<file path="src/rtl/draw_pkg.sv">
// Shared types and constants for the square-drawing queue: FSM states,
// queue entry layout {x[7:0], y[6:0], c[2:0]}, colours and key screen columns.
package draw_pkg;

    typedef enum logic {
        IDLE = 1'b0,
        DRAW = 1'b1
    } state_t;

    localparam int SQ_LOG2_DEFAULT = 3;
    localparam int ENTRY_W         = 18;

    localparam logic [2:0] COLOUR_BLACK = 3'b000;
    localparam logic [2:0] COLOUR_RED   = 3'b100;

    localparam logic [7:0] COL_X0 = 8'd52;
    localparam logic [7:0] COL_X1 = 8'd76;
    localparam logic [7:0] COL_X2 = 8'd100;
    localparam logic [6:0] COL_Y  = 7'd90;

    function automatic logic [ENTRY_W-1:0] pack_entry(input logic [7:0] x,
                                                      input logic [6:0] y,
                                                      input logic [2:0] c);
        return {x, y, c};
    endfunction

endpackage

</file>
<file path="src/rtl/sq_fifo.sv">
// Circular FIFO of square requests; pushes while full and pops while empty are ignored,
// so a full queue is never overwritten.
module sq_fifo
    import draw_pkg::*;
#(
    parameter int DEPTH = 4
) (
    input  logic               clk,
    input  logic               resetn,
    input  logic               push,
    input  logic               pop,
    input  logic [ENTRY_W-1:0] din,
    output logic [ENTRY_W-1:0] dout,
    output logic               full,
    output logic               empty
);

    localparam int PTR_W = (DEPTH > 1) ? $clog2(DEPTH) : 1;

    logic [ENTRY_W-1:0] mem_q [DEPTH];
    logic [ENTRY_W-1:0] mem_d [DEPTH];
    logic [PTR_W-1:0]   rd_ptr_q, rd_ptr_d;
    logic [PTR_W-1:0]   wr_ptr_q, wr_ptr_d;
    logic [PTR_W:0]     cnt_q, cnt_d;
    logic               push_ok;
    logic               pop_ok;

    assign full    = (cnt_q == (PTR_W+1)'(DEPTH));
    assign empty   = (cnt_q == '0);
    assign dout    = mem_q[rd_ptr_q];
    assign push_ok = push && !full;
    assign pop_ok  = pop && !empty;

    // Depth is a power of two, so the pointers wrap naturally.
    always_comb begin
        mem_d    = mem_q;
        rd_ptr_d = rd_ptr_q;
        wr_ptr_d = wr_ptr_q;
        cnt_d    = cnt_q;
        if (push_ok) begin
            mem_d[wr_ptr_q] = din;
            wr_ptr_d        = wr_ptr_q + 1'b1;
        end
        if (pop_ok) begin
            rd_ptr_d = rd_ptr_q + 1'b1;
        end
        if (push_ok && !pop_ok) begin
            cnt_d = cnt_q + 1'b1;
        end else if (pop_ok && !push_ok) begin
            cnt_d = cnt_q - 1'b1;
        end
    end

    always_ff @(posedge clk) begin
        if (!resetn) begin
            rd_ptr_q <= '0;
            wr_ptr_q <= '0;
            cnt_q    <= '0;
        end else begin
            rd_ptr_q <= rd_ptr_d;
            wr_ptr_q <= wr_ptr_d;
            cnt_q    <= cnt_d;
        end
    end

    always_ff @(posedge clk) begin
        mem_q <= mem_d;
    end

endmodule

</file>
<file path="src/rtl/pixel_draw_queue.sv">
// Queues square draw requests and rasterises each into 2**SQ_LOG2 x 2**SQ_LOG2 VGA plots.
// Define PIXEL_DRAW_QUEUE_FIFO_EN for a FIFO_DEPTH-entry queue; otherwise a single holding register is used.
module pixel_draw_queue
    import draw_pkg::*;
#(
    parameter int FIFO_DEPTH = 4,
    parameter int SQ_LOG2    = SQ_LOG2_DEFAULT
) (
    input  logic       clk,
    input  logic       resetn,
    input  logic       req_valid,
    output logic       req_ready,
    input  logic [7:0] req_x,
    input  logic [6:0] req_y,
    input  logic [2:0] req_c,
    output logic [7:0] vga_x,
    output logic [6:0] vga_y,
    output logic [2:0] vga_colour,
    output logic       vga_plot,
    output logic       busy
);

    localparam int CNT_W = 2 * SQ_LOG2;

    if (FIFO_DEPTH < 2 || FIFO_DEPTH > 16 || (FIFO_DEPTH & (FIFO_DEPTH - 1)) != 0) begin : g_bad_depth
        $error("FIFO_DEPTH must be a power of two between 2 and 16");
    end

    logic               push;
    logic               pop;
    logic               q_full;
    logic               q_empty;
    logic [ENTRY_W-1:0] q_dout;

    assign req_ready = !q_full;
    assign push      = req_valid && !q_full;

`ifdef PIXEL_DRAW_QUEUE_FIFO_EN
    sq_fifo #(
        .DEPTH (FIFO_DEPTH)
    ) u_sq_fifo (
        .clk    (clk),
        .resetn (resetn),
        .push   (push),
        .pop    (pop),
        .din    (pack_entry(req_x, req_y, req_c)),
        .dout   (q_dout),
        .full   (q_full),
        .empty  (q_empty)
    );
`else
    logic [ENTRY_W-1:0] hold_q, hold_d;
    logic               hold_valid_q, hold_valid_d;

    assign q_full  = hold_valid_q;
    assign q_empty = !hold_valid_q;
    assign q_dout  = hold_q;

    always_comb begin
        hold_d       = hold_q;
        hold_valid_d = hold_valid_q;
        if (pop) begin
            hold_valid_d = 1'b0;
        end
        if (push) begin
            hold_d       = pack_entry(req_x, req_y, req_c);
            hold_valid_d = 1'b1;
        end
    end

    always_ff @(posedge clk) begin
        if (!resetn) begin
            hold_q       <= '0;
            hold_valid_q <= 1'b0;
        end else begin
            hold_q       <= hold_d;
            hold_valid_q <= hold_valid_d;
        end
    end
`endif

    state_t           state_q, state_d;
    logic [CNT_W-1:0] count_q, count_d;
    logic [7:0]       base_x_q, base_x_d;
    logic [6:0]       base_y_q, base_y_d;
    logic [2:0]       base_c_q, base_c_d;

    // count stays at all-ones in IDLE so the VGA outputs keep showing the last pixel.
    always_comb begin
        state_d  = state_q;
        count_d  = count_q;
        base_x_d = base_x_q;
        base_y_d = base_y_q;
        base_c_d = base_c_q;
        pop      = 1'b0;
        case (state_q)
            IDLE: begin
                if (!q_empty) begin
                    pop     = 1'b1;
                    count_d = '0;
                    state_d = DRAW;
                end
            end
            DRAW: begin
                if (&count_q) begin
                    if (!q_empty) begin
                        pop     = 1'b1;
                        count_d = '0;
                    end else begin
                        state_d = IDLE;
                    end
                end else begin
                    count_d = count_q + 1'b1;
                end
            end
            default: state_d = IDLE;
        endcase
        if (pop) begin
            base_x_d = q_dout[17:10];
            base_y_d = q_dout[9:3];
            base_c_d = q_dout[2:0];
        end
    end

    always_ff @(posedge clk) begin
        if (!resetn) begin
            state_q  <= IDLE;
            count_q  <= '0;
            base_x_q <= '0;
            base_y_q <= '0;
            base_c_q <= '0;
        end else begin
            state_q  <= state_d;
            count_q  <= count_d;
            base_x_q <= base_x_d;
            base_y_q <= base_y_d;
            base_c_q <= base_c_d;
        end
    end

    assign vga_plot   = (state_q == DRAW);
    assign vga_x      = base_x_q + 8'(count_q[SQ_LOG2-1:0]);
    assign vga_y      = base_y_q + 7'(count_q[CNT_W-1:SQ_LOG2]);
    assign vga_colour = base_c_q;
    assign busy       = (state_q == DRAW) || !q_empty;

endmodule

</file>
<file path="config.mk">
export PLATFORM = asap7
export DESIGN_NAME = pixel_draw_queue
export DESIGN_NICKNAME = d
export VERILOG_FILES = /design/src/rtl/draw_pkg.sv /design/src/rtl/sq_fifo.sv /design/src/rtl/pixel_draw_queue.sv
export SDC_FILE = /design/constraint.sdc
export NUM_CORES = 1
export LEC_CHECK = 0
export BUFFER_PORTS_ARGS = -buffer_cell BUFx4_ASAP7_75t_R
export CAP_MARGIN = 10
export CORE_UTILIZATION = 54
export CORNER = TC
export CTS_CLUSTER_SIZE = 28
export DETAILED_ROUTE_END_ITERATION = 8
export PLACE_DENSITY = 0.77
export SYNTH_ARGS = -nofsm -noshare
export SYNTH_HDL_FRONTEND = slang
export SYNTH_SLANG_ARGS = --single-unit
</file>
<file path="constraint.sdc">
# times in ps, capacitances in fF
create_clock -name clk -period 305 [get_ports clk]
set_input_delay 45.75 -clock clk [delete_from_list [all_inputs] [get_ports clk]]
set_output_delay 45.75 -clock clk [all_outputs]
set_load 2 [all_outputs]
</file>
==> flow_summary.json, run 1 <==
{
  "rsz0062_at_grt": "true",
  "path_class": "reg -> out",
  "boundaryPins": 42,
  "h-tree-depth": 2,
  "areaGrowthSynthToFinish_pct": 24.8,
  "hold_ws_ps": 22.3,
  "hold_buffers": 0,
  "timing.final.setup_violations": 11,
  "placedInstanceArea_sq_um": 37.0,
  "initial_core_util_pct": 56.7,
  "worst_clock_skew_ps": 5.37,
  "crit_path_top_delay_cell": "DFFHQNx1_ASAP7_75t_R",
  "synth_seq_cells": 44,
  "detail-route-antenna-nets": 0,
  "globalRoute.totalOverflow": 0,
  "timing.hold.worst.class": "in -> reg",
  "vdd_ir_drop_max_v": 0.00269,
  "power_per_cell_area_mw_per_mm2": 10600,
  "detail_route.vias_per_cell": 6.40,
  "switching_power_uw": 108,
  "report.final.hold_viol_count": 0,
  "start_kind": "flop",
  "numClockSinks": 44,
  "drc_errors_left": 0,
  "final_critical_path_required_period_ps": 353,
  "seq_power_share_pct": 48.7,
  "initialDrtViolationCount": 26,
  "synth_comb_area_leader": "compound AO/OA/AOI/OAI gates",
  "synth.lib_cells_used.distinct": 28,
  "routabilityCongestion": 0.505,
  "worstPathMaxFanout": 4,
  "worstPathRequired_ps": 259,
  "number_of_global_route_vias_before_repair": 1935,
  "drt-wirelength-per-cell_um": 1.58,
  "switching_share_pct": 26.4,
  "synth_simple_gate_area_share_pct": 15.0,
  "totalWireLength_um": 510,
  "die_area_sq_um": 91.8,
  "drt_pass1_iterations": 2,
  "clk_root_buffer_cell": "BUFx2_ASAP7_75t_R",
  "worst_skew_pair.late_latency_ps": 56,
  "fp.dieW_um": 9.58,
  "post_synth_main_area_contributors": "DFFHQNx1_ASAP7_75t_R 41%, OA211x2_ASAP7_75t_R 9.0%, AOI211x1_ASAP7_75t_R 8.5%",
  "cts_tree": "built",
  "netlist_area_sq_um": 31.0,
  "yosys.cell_count.top_type": "DFFHQNx1_ASAP7_75t_R",
  "max-clock-path-buffers": 2,
  "violated_checks": "negative setup slack",
  "compound_gate_fraction_of_synth_area_pct": 27.4,
  "synth_commonest_cells": "44 x DFFHQNx1_ASAP7_75t_R, 25 x NAND2x1_ASAP7_75t_R, 24 x OA211x2_ASAP7_75t_R",
  "die_outline_height_um": 9.58,
  "ys_async_sr_fraction_pct": 0,
  "post-synth-top-area-fraction_pct": 41.3,
  "number_of_placement_rows": 27,
  "crit_arrival_ps": 307,
  "grt_pass1_wl_um": 843,
  "maxClockFrequency_mhz": 2830,
  "period_share_pct": 116,
  "insertedDiodeCount": 0,
  "p_leak_nw": 36.5,
  "core_area_sq_um": 54.7,
  "cpPeakStageDelay_ps": 69,
  "clk_pin_slew_worst_paths_ps": 41,
  "final_design_area_no_fill_sq_um": 38.8,
  "syn-mean-instance-area_sq_um": 0.146,
  "power.internal_uw": 301,
  "cts_inserted_buffers": 5,
  "grt_start_max_net_pins": 37,
  "post-place-cells": 311,
  "final-instance-count-excl-fill": 322,
  "synthCells": 213,
  "final_power_uw": 409,
  "post_synthesis_net_count": 237,
  "pre_cts_ws_ps": 8.82,
  "track_usage_pct": 7.23,
  "area_share_of_xor_xnor_cells_in_the_synthesized_design_pct": 6.20,
  "seq_area_frac_synth_pct": 41.3,
  "vias": 2062,
  "tightestPinTransition_ps": 118,
  "synthAdderAreaFrac_pct": 2.82,
  "final-max-slew-violation-count": 0,
  "power_frac_comb_pct": 23.5,
  "cp_cell_sequence": "OA211x2, OR3x1, OR5x1, XOR2x2, BUFx6f",
  "buffer_ports.inserted": 41,
  "post-synth-top-area-cell": "DFFHQNx1_ASAP7_75t_R",
  "clockPowerShare_pct": 27.8,
  "timing.slew.headroom_pct": 63.0,
  "num-nets-final": 291,
  "postLayoutSetupSlackWorst_ps": -48.1,
  "max_cap_violations": 0,
  "kind_of_capture_point_of_the_worst_setup_path": "primary output",
  "synth_flop_cell": "DFFHQNx1_ASAP7_75t_R",
  "synth_warnings": 1,
  "final_layout_size_suffix_gt1_share_pct": 51.5,
  "status": "finished with violations",
  "hpwl_um": 372
}
[cell usage in the layout, fill, tap and decap left out, types with 3 or more instances in the layout]
master and n:
DFFHQNx1_ASAP7_75t_R 44, BUFx4_ASAP7_75t_R 30, NAND2x1_ASAP7_75t_R 25, OA211x2_ASAP7_75t_R 24, BUFx3_ASAP7_75t_R 22, OA21x2_ASAP7_75t_R 20
INVx1_ASAP7_75t_R 16, AOI211x1_ASAP7_75t_R 15, OR3x1_ASAP7_75t_R 14, BUFx6f_ASAP7_75t_R 10, XOR2x2_ASAP7_75t_R 9, BUFx2_ASAP7_75t_R 6
AND2x2_ASAP7_75t_R 3, OAI21x1_ASAP7_75t_R 3, XNOR2x2_ASAP7_75t_R 3, FAx1_ASAP7_75t_R 3
[flip-flops by register name (all words and copies together) (netlist names)]
signal / count
hold_q: 18
base_x_q: 8
base_y_q: 7
vga_colour: 3
count_q: 6
vga_plot: 1
hold_valid_q: 1
[worst max-delay path, delay by kind of cell (launching register included)]
kind / cells / cell delay, ps
DFF: 1 / 69
buffers and inverters: 1 / 16
and+or+nand+nor: 2 / 85
AOI/OAI and AO/OA: 1 / 44
xor gates and xnor gates: 1 / 37
[timing repair]
item                                    CTS  global route
gates resized for setup                  23             0
pin swaps                                22            10
cloned                                    0             0
endpoints found under the setup margin   11            11
setup buffers                             4             1
[power groups by stage]
stage | combinational (mW) | clock [mW] | sequential (mW)
3_5_place_dp | 0.0913 | 0 | 0.207
6_report | 0.0963 | 0.114 | 0.199
2_1_floorplan | 0.0665 | 0 | 0.206
4_1_cts | 0.0971 | 0.114 | 0.199
3_3_place_gp | 0.0909 | 0 | 0.207
5_1_grt | 0.101 | 0.119 | 0.200
[metal layers]
layer  vias to the layer above  global-route usage, %  wire, um
M4                          28                   3.28        44
M5                           0                   2.67        21
M2                        1093                   15.2       199
M6                           0                      0         0
M7                           -                      0         0
M3                          97                   14.3       244
M1                         844                      -         -
[area by class of cell]
type | count | area, sq um
multi-input cells | 136 | 16.0
fillers | 282 | 16.0
flip-flops and latches | 44 | 12.8
repair buffers | 63 | 6.56
well taps | 54 | 1.57
clock buffers | 8 | 0.991
inverters | 17 | 0.758
[per-stage QoR]
stage | TNS (ps) | utilization (%)
final | -330 | 70.8
after CTS | -374 | 70.8
after floorplan | 0 | -
after detailed placement | 0 | 67.6
after global placement | 0 | 67.6
after global routing | -443 | 70.8
[cell families after synthesis]
logic type,count (synthesis)
AO/OA/AOI/OAI,67
AND/OR/NAND/NOR,52
flip-flops,44
adder cells (fa/ha/maj),5
buffers and inverters,33
XOR/XNOR,12
[worst paths after layout]
check | slack [ps] | startpoint | cells after the start | endpoint
hold reg to reg | 56 | hold_q[13]$_SDFFE_PN0P_ | 1 | base_x_q[3]$_SDFFE_PN0P_
setup / recovery | -48 | count_q[1]$_SDFF_PN0_ | 5 | vga_x[7]
setup reg to reg | 29 | count_q[2]$_SDFF_PN0_ | 6 | vga_colour[1]$_SDFFE_PN0P_
hold / removal | 22 | req_y[0] | 2 | hold_q[3]$_SDFFE_PN0P_
Note: power is estimated with default switching activity, not from simulation.
==> inputs of run 2 (changes only) <==
==> constraint.sdc (replaced) <==
# times in ps, capacitances in fF
create_clock -name clk -period 358 [get_ports clk]
set_input_delay 53.7 -clock clk [delete_from_list [all_inputs] [get_ports clk]]
set_output_delay 53.7 -clock clk [all_outputs]
set_load 2 [all_outputs]
==> flow_summary.json, run 2 (synthesized netlist as in run 1, its figures left out) <==
{
  "switching_power_uw": 90.2,
  "routabilityCongestion": 0.509,
  "hold_ws_ps": 31.3,
  "status": "finished with violations",
  "p_leak_nw": 35.8,
  "regToRegEndpoint": "vga_colour[1]$_SDFFE_PN0P_",
  "areaGrowthSynthToFinish_pct": 23.9,
  "number_of_global_route_vias_before_repair": 2029,
  "finalCoreUtilization_pct": 70.3,
  "worst_skew_pair.late_latency_ps": 54,
  "fp.dieW_um": 9.58,
  "crit_arrival_ps": 315,
  "report.final.hold_viol_count": 0,
  "numClockSinks": 44,
  "path_class": "reg -> out",
  "drt_pass1_iterations": 2,
  "placedInstanceArea_sq_um": 35.9,
  "die_outline_height_um": 9.58,
  "buffer_ports.inserted": 41,
  "globalRoute.totalOverflow": 0,
  "clockPowerShare_pct": 27.8,
  "largest_register_ffs": 18,
  "cts_tree": "built",
  "worstPathMaxFanout": 4,
  "worst_hold_startpoint": "req_y[5]",
  "worstReg2RegStart": "count_q[1]$_SDFF_PN0_",
  "timing.slew.headroom_pct": 43.7,
  "seq_power_share_pct": 49.5,
  "registers.top_by_ff_count": "hold_q",
  "die_area_sq_um": 91.8,
  "totalWireLength_um": 491,
  "timing.final.setup_violations": 2,
  "num-nets-final": 291,
  "h-tree-depth": 2,
  "hold_depth": 2,
  "detail-route-antenna-nets": 0,
  "violated_checks": "negative setup slack",
  "worstPathRequired_ps": 304,
  "final_design_area_no_fill_sq_um": 38.4,
  "boundaryPins": 42,
  "final_layout_size_suffix_gt1_share_pct": 51.5,
  "cts_inserted_buffers": 5,
  "initialDrtViolationCount": 42,
  "worst_r2r_setup_slack_ps": 29,
  "drc_errors_left": 0,
  "track_usage_pct": 7.27,
  "number_of_placement_rows": 27,
  "timing.hold.worst.class": "in -> reg",
  "kind_of_capture_point_of_the_worst_setup_path": "primary output",
  "biggestRegsByFlops": "hold_q (18), base_x_q (8), base_y_q (7)",
  "switching_share_pct": 26.2,
  "hpwl_um": 343,
  "maxClockFrequency_mhz": 2710,
  "max-clock-path-buffers": 2,
  "grt_start_max_net_pins": 37,
  "final_critical_path_required_period_ps": 368,
  "clk_pin_slew_worst_paths_ps": 40,
  "max_cap_violations": 0,
  "worst_clock_skew_ps": 4.30,
  "vias": 2059,
  "final-max-slew-violation-count": 0,
  "start_kind": "flop",
  "period_share_pct": 103,
  "tns_ps": -15.8,
  "vdd_ir_drop_max_v": 0.00211,
  "hold_buffers": 0,
  "clk_root_buffer_cell": "BUFx2_ASAP7_75t_R",
  "power.internal_uw": 255,
  "power_per_cell_area_mw_per_mm2": 8970,
  "grt_pass1_wl_um": 861,
  "postLayoutSetupSlackWorst_ps": -10.4,
  "most-common-layout-cells": "44 x DFFHQNx1_ASAP7_75t_R, 35 x BUFx4_ASAP7_75t_R, 25 x NAND2x1_ASAP7_75t_R",
  "final_common_cell": "DFFHQNx1_ASAP7_75t_R",
  "insertedDiodeCount": 0,
  "drt-wirelength-per-cell_um": 1.52,
  "tightestPinTransition_ps": 180,
  "power_frac_comb_pct": 22.7,
  "initial_core_util_pct": 56.7,
  "detail_route.vias_per_cell": 6.39,
  "rr_worst_depth": 6,
  "whs_endpoint": "hold_q[8]$_SDFFE_PN0P_",
  "pre_cts_ws_ps": 26.9,
  "core_area_sq_um": 54.7,
  "rsz0062_at_grt": "true"
}
[run 2: power by group through the flow]
stage	Combinational [mW]	Clock [mW]	Sequential, mW
3_5_place_dp	0.0746	0	0.178
5_1_grt	0.0823	0.101	0.172
3_3_place_gp	0.0745	0	0.177
2_1_floorplan	0.0566	0	0.175
6_report	0.0783	0.0958	0.171
4_1_cts	0.0784	0.0967	0.171
[run 2: worst max path at each step]
stage / start / endpoint / slack [ps] / depth (start not counted)
final: count_q[4]$_SDFF_PN0_ / vga_y[6] / -10 / 7
after floorplan: count_q[4]$_SDFF_PN0_ / vga_y[6] / 57 / 6
after global placement: count_q[4]$_SDFF_PN0_ / vga_y[6] / 29 / 7
after global routing: count_q[4]$_SDFF_PN0_ / vga_y[6] / -23 / 7
after detailed placement: count_q[4]$_SDFF_PN0_ / vga_y[6] / 27 / 7
after CTS: count_q[4]$_SDFF_PN0_ / vga_y[6] / -24 / 7
[run 2: final cells by class]
class	instances	area [sq um]
fillers	277	16.3
multi-input cells	136	16.0
clock buffers	8	0.991
well taps	54	1.57
repair buffers	63	6.31
flip-flops and latches	44	12.8
inverters	17	0.758
[run 2: repair_timing]
item	4_1_cts	5_1_grt
pin swaps	16	13
resized for setup	7	4
endpoints found under the setup margin	6	8
endpoints found under the hold margin	0	0
setup buffers	10	5
[run 2: stage by stage]
| step | total power, mW | cells |
|---|---|---|
| 5_1_grt | 0.355 | 322 |
| 4_1_cts | 0.346 | 317 |
| 3_3_place_gp | 0.252 | 299 |
| 6_report | 0.345 | 322 |
| 3_5_place_dp | 0.252 | 299 |
| 2_1_floorplan | 0.232 | 213 |
[run 2: per-layer routing]
| metal | routed length, um | global-route usage (%) | part of all wire, % | vias to the layer above |
|---|---|---|---|---|
| M5 | 22 | 2.62 | 4.5 | 0 |
| M6 | 0 | 0 | 0 | 0 |
| M3 | 241 | 14.6 | 49 | 88 |
| M2 | 185 | 15.1 | 38 | 1102 |
| M1 | - | - | - | 844 |
| M7 | 0 | 0 | 0 | - |
| M4 | 41 | 3.24 | 8.4 | 25 |
[run 2: critical path, stage by stage, from the launching register on]
cell and delay, ps:
DFFHQNx1_ASAP7_75t_R 70, INVx2_ASAP7_75t_R 18, FAx1_ASAP7_75t_R 25, MAJx2_ASAP7_75t_R 36, OR3x1_ASAP7_75t_R 34, OR2x2_ASAP7_75t_R 27, XOR2x2_ASAP7_75t_R 33, BUFx6f_ASAP7_75t_R 16
